$ cat src/rtl/forwarding_ctrl.sv
// Operand-forwarding and load-use hazard controller: tracks in-flight destinations in a
// shadow pipe (EX/MEM/WB/RET) and produces registered EX operand-mux selects plus stall/bubble.
module forwarding_ctrl #(
  parameter int REG_ADDR_W = 5
) (
  input  logic                  clk_i,
  input  logic                  arstn_i,
  input  logic                  hold_i,
  input  logic                  flush_i,
  input  logic                  id_valid_i,
  input  logic [REG_ADDR_W-1:0] id_rs1_i,
  input  logic [REG_ADDR_W-1:0] id_rs2_i,
  input  logic [REG_ADDR_W-1:0] id_rd_i,
  input  logic                  id_reg_we_i,
  input  logic                  id_load_i,
  output logic [2:0]            fwd_rs1_sel_o,
  output logic [2:0]            fwd_rs2_sel_o,
  output logic                  stall_id_o,
  output logic                  bubble_ex_o,
  output logic [0:0]            dbg_state_o,
  output logic [REG_ADDR_W+2:0] dbg_ret_o
);

  // Handshake: none; every non-hold cycle is an advance, hold_i freezes all state.
  localparam logic [0:0] ST_RUN      = 1'b0;
  localparam logic [0:0] ST_LU_STALL = 1'b1;

  localparam logic [2:0] SEL_REG      = 3'd0;
  localparam logic [2:0] SEL_MEM_ALU  = 3'd1;
  localparam logic [2:0] SEL_WB_ALU   = 3'd2;
  localparam logic [2:0] SEL_WB_LOAD  = 3'd3;
  localparam logic [2:0] SEL_RET      = 3'd4;

  typedef struct packed {
    logic                  valid;
    logic [REG_ADDR_W-1:0] rd;
    logic                  we;
    logic                  load;
  } slot_t;

  slot_t ex_q, mem_q, wb_q, ret_q, id_ent;
  logic [0:0] state_q, state_nxt;
  logic [2:0] sel1_nxt, sel2_nxt;
  logic       lu_hit, adv_valid;

  function automatic logic hit(slot_t s, logic [REG_ADDR_W-1:0] rs);
    return s.valid & s.we & (s.rd == rs) & (rs != '0);
  endfunction

  // Youngest producer wins; an EX load match never advances (it stalls), hence SEL_REG.
  function automatic logic [2:0] sel_for(slot_t ex, slot_t mem, slot_t wb,
                                         logic [REG_ADDR_W-1:0] rs);
    logic [2:0] sel;
    sel = SEL_REG;
    if (hit(ex, rs))       sel = ex.load ? SEL_REG : SEL_MEM_ALU;
    else if (hit(mem, rs)) sel = mem.load ? SEL_WB_LOAD : SEL_WB_ALU;
    else if (hit(wb, rs))  sel = SEL_RET;
    return sel;
  endfunction

  always_comb begin
    lu_hit = id_valid_i & ex_q.valid & ex_q.we & ex_q.load & (ex_q.rd != '0) &
             ((ex_q.rd == id_rs1_i) | (ex_q.rd == id_rs2_i)) & ~flush_i;
    adv_valid = id_valid_i & ~lu_hit & ~flush_i;

    id_ent.valid = adv_valid;
    id_ent.rd    = id_rd_i;
    id_ent.we    = id_reg_we_i;
    id_ent.load  = id_load_i;

    // Bubbles carry no operands, so their selects are forced to the regfile path.
    sel1_nxt = adv_valid ? sel_for(ex_q, mem_q, wb_q, id_rs1_i) : SEL_REG;
    sel2_nxt = adv_valid ? sel_for(ex_q, mem_q, wb_q, id_rs2_i) : SEL_REG;

    state_nxt = ST_RUN;
    if (state_q == ST_RUN && lu_hit) state_nxt = ST_LU_STALL;
  end

  assign stall_id_o  = lu_hit & arstn_i;
  assign bubble_ex_o = (lu_hit | flush_i) & arstn_i;
  assign dbg_state_o = state_q;
  assign dbg_ret_o   = ret_q;

  always_ff @(posedge clk_i or negedge arstn_i) begin
    if (!arstn_i) begin
      ex_q          <= '0;
      mem_q         <= '0;
      wb_q          <= '0;
      ret_q         <= '0;
      state_q       <= ST_RUN;
      fwd_rs1_sel_o <= SEL_REG;
      fwd_rs2_sel_o <= SEL_REG;
    end else if (!hold_i) begin
      ex_q          <= id_ent;
      mem_q         <= ex_q;
      wb_q          <= mem_q;
      ret_q         <= wb_q;
      state_q       <= state_nxt;
      fwd_rs1_sel_o <= sel1_nxt;
      fwd_rs2_sel_o <= sel2_nxt;
    end
  end

endmodule

$ cat config.mk
export PLATFORM = asap7
export DESIGN_NAME = forwarding_ctrl
export DESIGN_NICKNAME = d
export VERILOG_FILES = /design/src/rtl/forwarding_ctrl.sv
export SDC_FILE = /design/constraint.sdc
export NUM_CORES = 1
export LEC_CHECK = 0
export BUFFER_PORTS_ARGS = -buffer_cell BUFx2_ASAP7_75t_R
export CAP_MARGIN = 5
export CORE_MARGIN = 1
export CORE_UTILIZATION = 57
export CORNER = BC
export DETAILED_ROUTE_END_ITERATION = 16
export GPL_TIMING_DRIVEN = 0
export PLACE_DENSITY = 0.81
export SLEW_MARGIN = 25
export SYNTH_ARGS = -nofsm -noshare
export SYNTH_HDL_FRONTEND = slang
export SYNTH_SLANG_ARGS = --single-unit
$ cat constraint.sdc
# times in ps, capacitances in fF
create_clock -name clk_i -period 257 [get_ports clk_i]
set_input_delay 25.7 -clock clk_i [delete_from_list [all_inputs] [get_ports clk_i]]
set_output_delay 25.7 -clock clk_i [all_outputs]
set_load 0.5 [all_outputs]
==> results of run 1 <==
-- metrics by stage --
step / hold slack (ps) / power, mW / setup slack [ps] / instance area [um^2] / util [%]
after floorplan: 8.80 / 0.350 / 68.8 / 34.9 / -
after global placement: 37.9 / 0.385 / 50.0 / 39.2 / 71.1
after detailed placement: 37.9 / 0.387 / 49.3 / 39.2 / 71.1
after CTS: 6.71 / 0.524 / 3.30 / 40.5 / 73.4
after global routing: 4.93 / 0.539 / 1.10 / 40.5 / 73.6
final: 5.20 / 0.524 / 6.20 / 40.5 / 73.6
-- critical path: cells and delay by family (launching register included) --
family | cells | cell delay [ps]
xor+xnor | 1 | 20
simple gates | 2 | 52
compound gates | 2 | 45
flops | 1 | 56
buf+inv | 1 | 13
-- cell usage after synthesis, types with 2 or more instances --
| library cell | count | area, um^2 |
|---|---|---|
| AND5x1 | 3 | 0.350 |
| AO32x1 | 4 | 0.467 |
| OR5x1 | 3 | 0.350 |
| INVx1 | 30 | 1.31 |
| AO22x2 | 2 | 0.292 |
| OA21x2 | 22 | 2.25 |
| NOR2x1 | 4 | 0.350 |
| BUFx3 | 2 | 0.175 |
| DFFASRHQNx1 | 39 | 14.8 |
| AO21x1 | 9 | 0.787 |
| OR2x2 | 3 | 0.262 |
| AOI21x1 | 4 | 0.467 |
| NAND2x1 | 29 | 2.54 |
| AND3x1 | 6 | 0.525 |
| XNOR2x1 | 5 | 0.875 |
| XOR2x2 | 18 | 2.89 |
| AND2x2 | 14 | 1.22 |
| OR4x2 | 2 | 0.233 |
| BUFx2 | 5 | 0.365 |
| AND4x1 | 5 | 0.510 |
| OAI21x1 | 2 | 0.233 |
-- state kept, by name, summed over array words and instances (netlist names) --
name,cells
dbg_ret_o,8
ex_q,8
mem_q,8
wb_q,8
fwd_rs1_sel_o,3
fwd_rs2_sel_o,3
dbg_state_o,1
-- routing by layer --
layer	global-route usage [%]	part of all wire [%]	wire length [um]
M2	20.0	34	215
M3	18.8	51	322
M4	3.44	12	76
M5	2.65	3.3	21
M6	0	0	0
M7	0	0	0
-- cells by family (layout without fill, tap and decap cells) --
group           after synthesis  in the layout  share of synthesized area, %
simple gates                 73             73                          20.8
xor+xnor                     24             24                          11.8
flops                        39             39                          44.5
compound gates               49             49                          16.9
buf+inv                      38             91                          5.92
other cells                   1             39                         0.132
-- layout make-up --
class	instances	area [um^2]	area share (%)
repair buffers	45	3.30	8.13
tie cells	39	1.71	4.21
inverters	30	1.31	3.24
plain buffers	8	0.656	1.62
multi-input cells	146	16.4	40.5
well taps	54	1.57	3.88
clock buffers	8	0.787	1.94
flip-flops and latches	39	14.8	36.5
-- repair_timing --
item,4_1_cts,5_1_grt
endpoints found under the hold margin,7,0
hold buffers,7,0
setup endpoints to repair,0,2
setup buffers,0,1
-- report_power, final --
part | internal [mW] | switching (mW)
sequential | 0.207 | 0.0258
clock | 0.0661 | 0.0730
combinational | 0.0852 | 0.0675
total | 0.358 | 0.166
-- worst paths after layout --
check | start | to | slack (ps)
setup / recovery | ex_q[3] | bubble_ex_o | 6
hold / removal | arstn_i | ex_q[4] | 5
setup reg to reg | ex_q[3] | dbg_state_o | 59
hold reg to reg | dbg_state_o | dbg_state_o | 38
max in group asynchronous | arstn_i | mem_q[6] | 222
min in group clk_i | id_reg_we_i | ex_q[1] | 7
==> results_tabular.tex, run 1 <==
\begin{tabular}{lr}
\hline
Metric & Value \\
\hline
\multicolumn{2}{l}{\textbf{Yosys}} \\
\quad Share of the yosys chip area belonging to registers & 44.5\% \\
\quad Synthesized area per cell & 0.148 um\^{}2 \\
\quad Async S/R FF share, synth & 100\% \\
\quad Seq cells post-synth & 39 \\
\quad Post-synth top flop & DFFASRHQNx1 \\
\quad Synthesis Warnings & 1 \\
\quad Distinct cells, synth & 34 \\
\quad Cell area after synthesis & 33.2 um\^{}2 \\
\quad Mapped Cells & 224 \\
\multicolumn{2}{l}{\textbf{Global route}} \\
\quad Total global-route track usage & 9.18\% \\
\quad Total congestion overflow & 0 \\
\quad Largest net degree at the start of global routing & 42 \\
\quad Wire length of the first global-routing pass & 1040 um \\
\quad Number of global-route vias before repair & 2177 \\
\multicolumn{2}{l}{\textbf{Worst setup path}} \\
\quad Type of origin of the critical path & flop \\
\quad Setup crit end kind & output pin \\
\quad CP max stage delay & 56 ps \\
\quad Worst setup path category & reg2out \\
\quad Arr. time, crit path & 225 ps \\
\quad Maximum net fanout on the critical path & 3 \\
\quad Ordered cell list for the critical path & XNOR2x1 -> OR5x1 -> OA31x2 -> NOR2x1 -> OA21x2 -> BUFx2 \\
\quad Slowest stage cell on the critical path & DFFASRHQNx1 \\
\quad Cells on worst reg2reg path & 5 \\
\quad Critical Path RT & 231 ps \\
\multicolumn{2}{l}{\textbf{Power and ir drop}} \\
\quad Total power per unit cell area & 12900 nW/um\^{}2 \\
\quad Static power due to leakage & 21.0 nW \\
\quad Highest ir drop seen on vdd & 2.41 mV \\
\multicolumn{2}{l}{\textbf{Clocking}} \\
\quad Clock sink count & 39 \\
\quad TritonCTS clock tree & done \\
\quad Clock transition at the registers of the reported paths & 25 ps \\
\quad Number of resized instances in the post-cts repair step & 0 \\
\quad CTS max path bufs & 2 \\
\quad Number of levels in the clock H-tree & 2 \\
\quad Worst-skew pair later-pin latency & 39 ps \\
\quad Clock buffer count from CTS & 5 \\
\quad Cell at the root of the clock tree & BUFx2 \\
\multicolumn{2}{l}{\textbf{Route}} \\
\quad Aggregate routed wire length & 635 um \\
\quad Remaining number of nets flagged by the antenna check after routing & 0 \\
\quad Via count of the routed design & 2299 \\
\quad \# DRC & 0 \\
\quad Number of optimization iterations in the first detailed-route pass & 4 \\
\quad Starting DRT DRC Count & 27 \\
\quad Vias per cell & 6.23 \\
\quad Routed WL per cell & 1.72 um \\
\multicolumn{2}{l}{\textbf{Placed design}} \\
\quad Detailed Place HPWL & 480 um \\
\quad Global placement routability congestion & 0.522 \\
\quad Placed insts & 353 \\
\quad Port Buf Inserts & 37 \\
\multicolumn{2}{l}{\textbf{Timing}} \\
\quad Sum of negative setup slack & 0 ps \\
\quad Total count of max-transition violations in the final report & 0 \\
\quad Slew at the pin closest to its max-slew limit & 134 ps \\
\quad RSZ-0062 raised after global routing & no \\
\quad Maximum clock frequency & 3.99 GHz \\
\quad Max Clock Skew & 2.71 ps \\
\quad Number of setup violations in the final report & 0 \\
\quad Clock period minus final worst setup slack & 251 ps \\
\quad Final-report hold violation count & 0 \\
\quad Rel. slew slack & 58.2\% \\
\quad Portion of the clock cycle consumed by the worst path in the final layout & 97.6\% \\
\multicolumn{2}{l}{\textbf{Cells and area}} \\
\quad Relative area change from synthesis to final layout & 22.0\% \\
\quad Filler cell count & 316 \\
\quad Fin cells & 369 \\
\quad Antenna diode count & 0 \\
\quad Commonest cells after routing, fill and taps aside & 55 x BUFx2, 39 x DFFASRHQNx1, 39 x TIEHIx1 \\
\quad Count of nets after finishing & 336 \\
\quad Leading cell type in the layout, fill and taps excluded & BUFx2 \\
\quad Ratio of cells with drive above 1 in the final layout & 40.6\% \\
\multicolumn{2}{l}{\textbf{Worst hold path}} \\
\quad Min-Delay Path Class & in2async \\
\multicolumn{2}{l}{\textbf{Floorplan}} \\
\quad Die Area & 92.8 um\^{}2 \\
\quad Die W & 9.64 um \\
\quad Floorplan die height & 9.64 um \\
\quad Core box area & 55.1 um\^{}2 \\
\quad Top-Level Pins & 39 \\
\quad Initial core utilization & 60.3\% \\
\quad Row Count & 27 \\
\multicolumn{2}{l}{\textbf{Run status}} \\
\quad Run status & completed \\
\multicolumn{2}{l}{\textbf{Flow run}} \\
\quad Max\_cap viols & 0 \\
\hline
\end{tabular}
Note: power is estimated with default switching activity, not from simulation.
==> inputs of run 2 (changes only) <==
--- a/config.mk
+++ b/config.mk
@@ -12,7 +12,7 @@
 export CORNER = BC
 export DETAILED_ROUTE_END_ITERATION = 16
 export GPL_TIMING_DRIVEN = 0
-export PLACE_DENSITY = 0.81
+export PLACE_DENSITY_LB_ADDON = 0.08
 export SLEW_MARGIN = 25
 export SYNTH_ARGS = -nofsm -noshare
 export SYNTH_HDL_FRONTEND = slang
==> run 2 against run 1 <==
Compared with the run above:
- worst setup slack better by 7.7 ps
- die area stayed put
- clock skew up 0.87 ps
- sequential power about the same
- critical endpoint unchanged
==> results_tabular.tex, run 2 (synthesized netlist as in run 1, its figures left out) <==
\begin{tabular}{lr}
\hline
Metric & Value \\
\hline
\multicolumn{2}{l}{\textbf{Route}} \\
\quad Remaining number of nets flagged by the antenna check after routing & 0 (unchanged) \\
\quad Vias per cell & 6.30 (+1.2\%) \\
\quad Routed WL per cell & 1.76 um (+2.4\%) \\
\quad Number of optimization iterations in the first detailed-route pass & 4 (unchanged) \\
\quad Starting DRT DRC Count & 28 (+3.7\%) \\
\quad \# DRC & 0 (unchanged) \\
\quad Via count of the routed design & 2332 (+1.4\%) \\
\quad Aggregate routed wire length & 652 um (+2.7\%) \\
\multicolumn{2}{l}{\textbf{Clocking}} \\
\quad Number of resized instances in the post-cts repair step & 0 (unchanged) \\
\quad Clock transition at the registers of the reported paths & 26 ps (about the same) \\
\quad Number of levels in the clock H-tree & 2 (unchanged) \\
\quad Worst-skew pair later-pin latency & 39 ps (about the same) \\
\quad TritonCTS clock tree & done \\
\quad Clock sink count & 39 (unchanged) \\
\quad Clock buffer count from CTS & 5 (unchanged) \\
\quad Cell at the root of the clock tree & BUFx2 \\
\quad CTS max path bufs & 2 (unchanged) \\
\multicolumn{2}{l}{\textbf{Cells and area}} \\
\quad Antenna diode count & 0 (unchanged) \\
\quad Core Util, Final & 73.9\% (+0.29 points) \\
\quad Count of nets after finishing & 338 (+0.60\%) \\
\quad Fin cells & 370 (+0.27\%) \\
\quad Combined flip-flop and latch cell area & 14.8 um\^{}2 (unchanged) \\
\quad Ratio of cells with drive above 1 in the final layout & 40.8\% (+0.19 points) \\
\quad Multi-input combinational cell area & 16.4 um\^{}2 (unchanged) \\
\quad Relative area change from synthesis to final layout & 22.5\% \\
\quad Leading cell type in the layout, fill and taps excluded & BUFx2 \\
\quad Commonest cells after routing, fill and taps aside & 54 x BUFx2, 39 x DFFASRHQNx1, 39 x TIEHIx1 \\
\quad Filler cell count & 289 (-8.5\%) \\
\multicolumn{2}{l}{\textbf{Floorplan}} \\
\quad Die W & 9.64 um (unchanged) \\
\quad Row Count & 27 (unchanged) \\
\quad Initial core utilization & 60.3\% (unchanged) \\
\quad Core box area & 55.1 um\^{}2 (unchanged) \\
\quad Floorplan die height & 9.64 um (unchanged) \\
\quad Die Area & 92.8 um\^{}2 (unchanged) \\
\quad Top-Level Pins & 39 (unchanged) \\
\multicolumn{2}{l}{\textbf{Timing}} \\
\quad Minimum hold slack & 3.14 ps (-2.06 ps) \\
\quad RSZ-0062 raised after global routing & no \\
\quad Slew at the pin closest to its max-slew limit & 141 ps (+7.08 ps) \\
\quad Portion of the clock cycle consumed by the worst path in the final layout & 94.6\% (-3.0 points) \\
\quad Final-report hold violation count & 0 (unchanged) \\
\quad Max Clock Skew & 3.57 ps (+0.868 ps) \\
\quad Rel. slew slack & 56.0\% (-2.2 points) \\
\quad Total count of max-transition violations in the final report & 0 (unchanged) \\
\quad Number of setup violations in the final report & 0 (unchanged) \\
\quad Maximum clock frequency & 4.11 GHz (+3.2\%) \\
\quad Sum of negative setup slack & 0 ps (unchanged) \\
\quad Clock period minus final worst setup slack & 243 ps (-7.69 ps) \\
\multicolumn{2}{l}{\textbf{Power and ir drop}} \\
\quad Static power due to leakage & 21.2 nW (+1.2\%) \\
\quad Total power per unit cell area & 13000 nW/um\^{}2 (+0.71\%) \\
\quad Highest ir drop seen on vdd & 3.33 mV (+38\%) \\
\multicolumn{2}{l}{\textbf{Worst setup path}} \\
\quad Critical path's top delay family & compound AO/OA/AOI/OAI gates \\
\quad CP max stage delay & 50 ps (-5 ps) \\
\quad Critical Path RT & 231 ps (about the same) \\
\quad Maximum net fanout on the critical path & 3 (unchanged) \\
\quad Buffers and inverters on the worst path & 2 (+1) \\
\quad R2R setup slack & 60 ps (about the same) \\
\quad Number of cells on the critical path & 7 (+1) \\
\quad Capturing element of the worst setup path & bubble\_ex\_o \\
\quad Cells on worst reg2reg path & 5 (unchanged) \\
\quad Crit path launch & ex\_q[4] \\
\quad Slowest stage cell on the critical path & DFFASRHQNx1 \\
\quad Type of origin of the critical path & flop \\
\quad Destination of the worst register-to-register timing path & fwd\_rs1\_sel\_o[0] \\
\quad Worst setup path category & reg2out \\
\quad Arr. time, crit path & 217 ps (-8 ps) \\
\quad Critical register-to-register path startpoint & mem\_q[4] \\
\quad Ordered cell list for the critical path & BUFx3 -> XNOR2x2 -> AO221x1 -> OA31x2 -> NOR2x1 -> OA21x2 -> BUFx2 \\
\quad Setup crit end kind & output pin \\
\multicolumn{2}{l}{\textbf{Global route}} \\
\quad Total global-route track usage & 9.54\% (+0.36 points) \\
\quad Number of global-route vias before repair & 2278 (+4.6\%) \\
\quad Largest net degree at the start of global routing & 42 (unchanged) \\
\quad Total congestion overflow & 0 (unchanged) \\
\quad Wire length of the first global-routing pass & 1080 um (+4.1\%) \\
\multicolumn{2}{l}{\textbf{Placed design}} \\
\quad Port Buf Inserts & 37 (unchanged) \\
\quad Global placement routability congestion & 0.532 (+2.0\%) \\
\quad Detailed Place HPWL & 497 um (+3.5\%) \\
\quad Placed insts & 353 (unchanged) \\
\multicolumn{2}{l}{\textbf{Worst hold path}} \\
\quad Min-Delay Path Class & in2async \\
\multicolumn{2}{l}{\textbf{Run status}} \\
\quad Run status & completed \\
\multicolumn{2}{l}{\textbf{Flow run}} \\
\quad Max\_cap viols & 0 (unchanged) \\
\hline
\end{tabular}
[run 2: changes by cell type in the layout (fill, tap and decap cells not counted), sizes merged]
cell,previous run,this run
BUF,61,62
[run 2: worst min-delay path by stage]
stage / end / startpoint / slack (ps)
6_report: dbg_ret_o[3] / arstn_i / 3
5_1_grt: ex_q[3] / id_rd_i[1] / 4
4_1_cts: ex_q[3] / id_rd_i[1] / 6
3_5_place_dp: dbg_state_o / dbg_state_o / 38
3_3_place_gp: dbg_state_o / dbg_state_o / 38
2_1_floorplan: dbg_ret_o[0] / arstn_i / 9
[run 2: through the flow]
step	setup slack (ps)	instance area [um^2]	total power, mW
2_1_floorplan	68.8	34.9	0.350
3_3_place_gp	49.2	39.2	0.386
3_5_place_dp	49.1	39.2	0.388
4_1_cts	2.30	40.4	0.528
5_1_grt	6.80	40.7	0.545
6_report	13.9	40.7	0.530
[run 2: report_power, final]
part           internal (mW)  switching (mW)
combinational         0.0862          0.0682
clock                 0.0700          0.0726
sequential             0.207          0.0264
[run 2: worst reg2reg max path: cells and delay by family (launching register included)]
family | cells | stage delay (ps)
simple gates | 2 | 62
compound gates | 2 | 30
flops | 1 | 61
xor+xnor | 1 | 31
[run 2: area by class of cell]
| type | count | area share, % |
|---|---|---|
| plain buffers | 8 | 1.61 |
| clock buffers | 7 | 1.90 |
| inverters | 30 | 3.22 |
| multi-input cells | 146 | 40.4 |
| flip-flops and latches | 39 | 36.3 |
| well taps | 54 | 3.87 |
| tie cells | 39 | 4.19 |
| repair buffers | 47 | 8.52 |
[run 2: what timing repair did]
item | in CTS | in global routing
endpoints found under the hold margin | 7 | 0
setup buffers | 0 | 3
setup endpoints to repair | 0 | 2
hold buffers | 7 | 0
[run 2: routing by layer]
metal	wire length, um	part of all wire (%)	global-route usage [%]	vias to the layer above
M1	-	-	-	879
M2	219	34	20.2	1269
M3	333	51	19.9	154
M4	72	11	3.35	30
M5	26	4.0	3.03	0
M6	0	0	0	0
M7	0	0	0	-
==> inputs of run 3 (changes only) <==
==> constraint.sdc (replaced) <==
# times in ps, capacitances in fF
create_clock -name clk_i -period 250 [get_ports clk_i]
set_input_delay 25 -clock clk_i [delete_from_list [all_inputs] [get_ports clk_i]]
set_output_delay 25 -clock clk_i [all_outputs]
set_load 0.5 [all_outputs]
==> run 3 against run 2 <==
Compared with the run above:
- highest routed layer unchanged
- power up 3.6%
- combinational power up 6%
- flip-flop and latch count unchanged
- routed wire length up 1.8%
- worst setup slack worse by 5.2 ps
- largest power group unchanged
- count of clock-buffer cells in the layout unchanged
- sequential share of layout area down 0.31 points
- sequential power up 3%
- first-iteration DRC count up 29%
- non-clock buffer count up 4
==> results_tabular.tex, run 3 (synthesized netlist as in run 1, its figures left out) <==
\begin{tabular}{lr}
\hline
Metric & Value \\
\hline
\multicolumn{2}{l}{\textbf{Timing}} \\
\quad Portion of the clock cycle consumed by the worst path in the final layout & 96.5\% \\
\quad Final-report hold violation count & 0 (unchanged) \\
\quad Max Clock Skew & 3.52 ps (-0.0544 ps) \\
\quad Maximum clock frequency & 4.14 GHz \\
\quad Slew at the pin closest to its max-slew limit & 138 ps (-2.65 ps) \\
\quad Rel. slew slack & 56.9\% (+0.83 points) \\
\quad Clock period minus final worst setup slack & 241 ps \\
\quad Number of setup violations in the final report & 0 (unchanged) \\
\quad Total count of max-transition violations in the final report & 0 (unchanged) \\
\quad Sum of negative setup slack & 0 ps (unchanged) \\
\quad RSZ-0062 raised after global routing & no \\
\multicolumn{2}{l}{\textbf{Cells and area}} \\
\quad Leading cell type in the layout, fill and taps excluded & BUFx2 \\
\quad Fin cells & 374 (+1.1\%) \\
\quad Ratio of cells with drive above 1 in the final layout & 41.6\% (+0.74 points) \\
\quad Relative area change from synthesis to final layout & 23.6\% \\
\quad Commonest cells after routing, fill and taps aside & 54 x BUFx2, 39 x DFFASRHQNx1, 39 x TIEHIx1 \\
\quad Count of nets after finishing & 342 (+1.2\%) \\
\quad Antenna diode count & 0 (unchanged) \\
\multicolumn{2}{l}{\textbf{Global route}} \\
\quad Largest net degree at the start of global routing & 42 (unchanged) \\
\quad Number of global-route vias before repair & 2284 (+0.26\%) \\
\quad Total global-route track usage & 9.60\% (+0.056 points) \\
\quad Total congestion overflow & 0 (unchanged) \\
\quad Wire length of the first global-routing pass & 1090 um (+0.56\%) \\
\multicolumn{2}{l}{\textbf{Floorplan}} \\
\quad Initial core utilization & 60.3\% (unchanged) \\
\quad Die Area & 92.8 um\^{}2 (unchanged) \\
\quad Die W & 9.64 um (unchanged) \\
\quad Row Count & 27 (unchanged) \\
\quad Core box area & 55.1 um\^{}2 (unchanged) \\
\quad Top-Level Pins & 39 (unchanged) \\
\quad Floorplan die height & 9.64 um (unchanged) \\
\multicolumn{2}{l}{\textbf{Power and ir drop}} \\
\quad Highest ir drop seen on vdd & 3.44 mV (+3.3\%) \\
\quad Total power per unit cell area & 13400 nW/um\^{}2 (+2.7\%) \\
\quad Static power due to leakage & 21.6 nW (+1.7\%) \\
\multicolumn{2}{l}{\textbf{Clocking}} \\
\quad Cell at the root of the clock tree & BUFx2 \\
\quad Clock sink count & 39 (unchanged) \\
\quad TritonCTS clock tree & done \\
\quad CTS max path bufs & 2 (unchanged) \\
\quad Clock buffer count from CTS & 5 (unchanged) \\
\quad Clock transition at the registers of the reported paths & 26 ps (about the same) \\
\quad Worst-skew pair later-pin latency & 39 ps (about the same) \\
\quad Number of levels in the clock H-tree & 2 (unchanged) \\
\quad Number of resized instances in the post-cts repair step & 0 (unchanged) \\
\multicolumn{2}{l}{\textbf{Placed design}} \\
\quad Detailed Place HPWL & 497 um (unchanged) \\
\quad Placed insts & 353 (unchanged) \\
\quad Port Buf Inserts & 37 (unchanged) \\
\quad Global placement routability congestion & 0.532 (unchanged) \\
\multicolumn{2}{l}{\textbf{Worst setup path}} \\
\quad Setup crit end kind & output pin \\
\quad Critical Path RT & 225 ps (-6 ps) \\
\quad Maximum net fanout on the critical path & 2 (-1) \\
\quad Arr. time, crit path & 216 ps (about the same) \\
\quad Type of origin of the critical path & flop \\
\quad Worst setup path category & reg2out \\
\multicolumn{2}{l}{\textbf{Route}} \\
\quad Number of optimization iterations in the first detailed-route pass & 4 (unchanged) \\
\quad Vias per cell & 6.29 (-0.22\%) \\
\quad Via count of the routed design & 2352 (+0.86\%) \\
\quad Remaining number of nets flagged by the antenna check after routing & 0 (unchanged) \\
\quad \# DRC & 0 (unchanged) \\
\quad Routed WL per cell & 1.78 um (+0.75\%) \\
\quad Starting DRT DRC Count & 36 (+29\%) \\
\quad Aggregate routed wire length & 664 um (+1.8\%) \\
\multicolumn{2}{l}{\textbf{Worst hold path}} \\
\quad Min-Delay Path Class & in2async \\
\multicolumn{2}{l}{\textbf{Flow run}} \\
\quad Max\_cap viols & 0 (unchanged) \\
\multicolumn{2}{l}{\textbf{Run status}} \\
\quad Run status & completed \\
\hline
\end{tabular}
## run 3: cell count changes in the layout (fill, tap and decap cells not counted)
cell / before / now
BUFx3: 5 / 9
## run 3: final timing paths
check | slack, ps | from | endpoint | cells after the start
worst max-delay path | 9 | ex_q[4] | bubble_ex_o | 7
worst min-delay path | 3 | arstn_i | dbg_ret_o[3] | 1
worst max register to register | 45 | ex_q[4] | fwd_rs2_sel_o[2] | 7
worst min register to register | 39 | dbg_state_o | dbg_state_o | 1
max in group asynchronous | 212 | arstn_i | ex_q[1] | 1
min in group clk_i | 6 | id_rd_i[1] | ex_q[3] | 3
## run 3: where the power goes
part,internal (mW),leakage (nW),switching (mW)
combinational,0.0913,16.5,0.0716
sequential,0.212,4.54,0.0265
clock,0.0720,0.598,0.0752
total,0.376,21.6,0.173
## run 3: stage by stage
step	area, um^2	hold WS [ps]	util, %	setup slack (ps)	total power, mW
5_1_grt	41.1	3.67	74.5	0.855	0.564
3_3_place_gp	39.2	37.8	71.1	42.9	0.396
2_1_floorplan	34.9	8.10	-	61.8	0.360
4_1_cts	40.6	5.49	73.7	1.20	0.545
6_report	41.1	3.29	74.5	8.72	0.549
3_5_place_dp	39.2	38.4	71.1	42.8	0.399
## run 3: timing repair
item,in CTS,in global routing
hold endpoints to repair,7,0
setup buffers,2,5
pin swaps,0,1
hold buffers,7,0
endpoints found under the setup margin,2,2
## run 3: area by class of cell
type                            count  area, um^2
Multi-Input combinational cell    146        16.4
Sequential cell                    39        14.8
Fill cell                         281        14.1
Timing Repair Buffer               51        3.82
Tie cell                           39        1.71
Tap cell                           54        1.57
Inverter                           30        1.31
Clock buffer                        7       0.773
Buffer                              8       0.656
## run 3: routing by layer
metal / up-vias / wire, um / GRT usage, % / share of wire (%)
M1: 888 / - / - / -
M2: 1298 / 230 / 20.5 / 35
M3: 138 / 339 / 20.0 / 51
M4: 28 / 68 / 3.35 / 10
M5: 0 / 25 / 3.03 / 3.8
M6: 0 / 0 / 0 / 0
M7: - / 0 / 0 / 0
## run 3: critical path, stage by stage (launching register included)
cell,delay (ps)
DFFASRHQNx1,50
BUFx3,18
XNOR2x2,26
AO221x1,23
OA31x2,20
NOR2x1,10
OA21x2,16
BUFx2,13
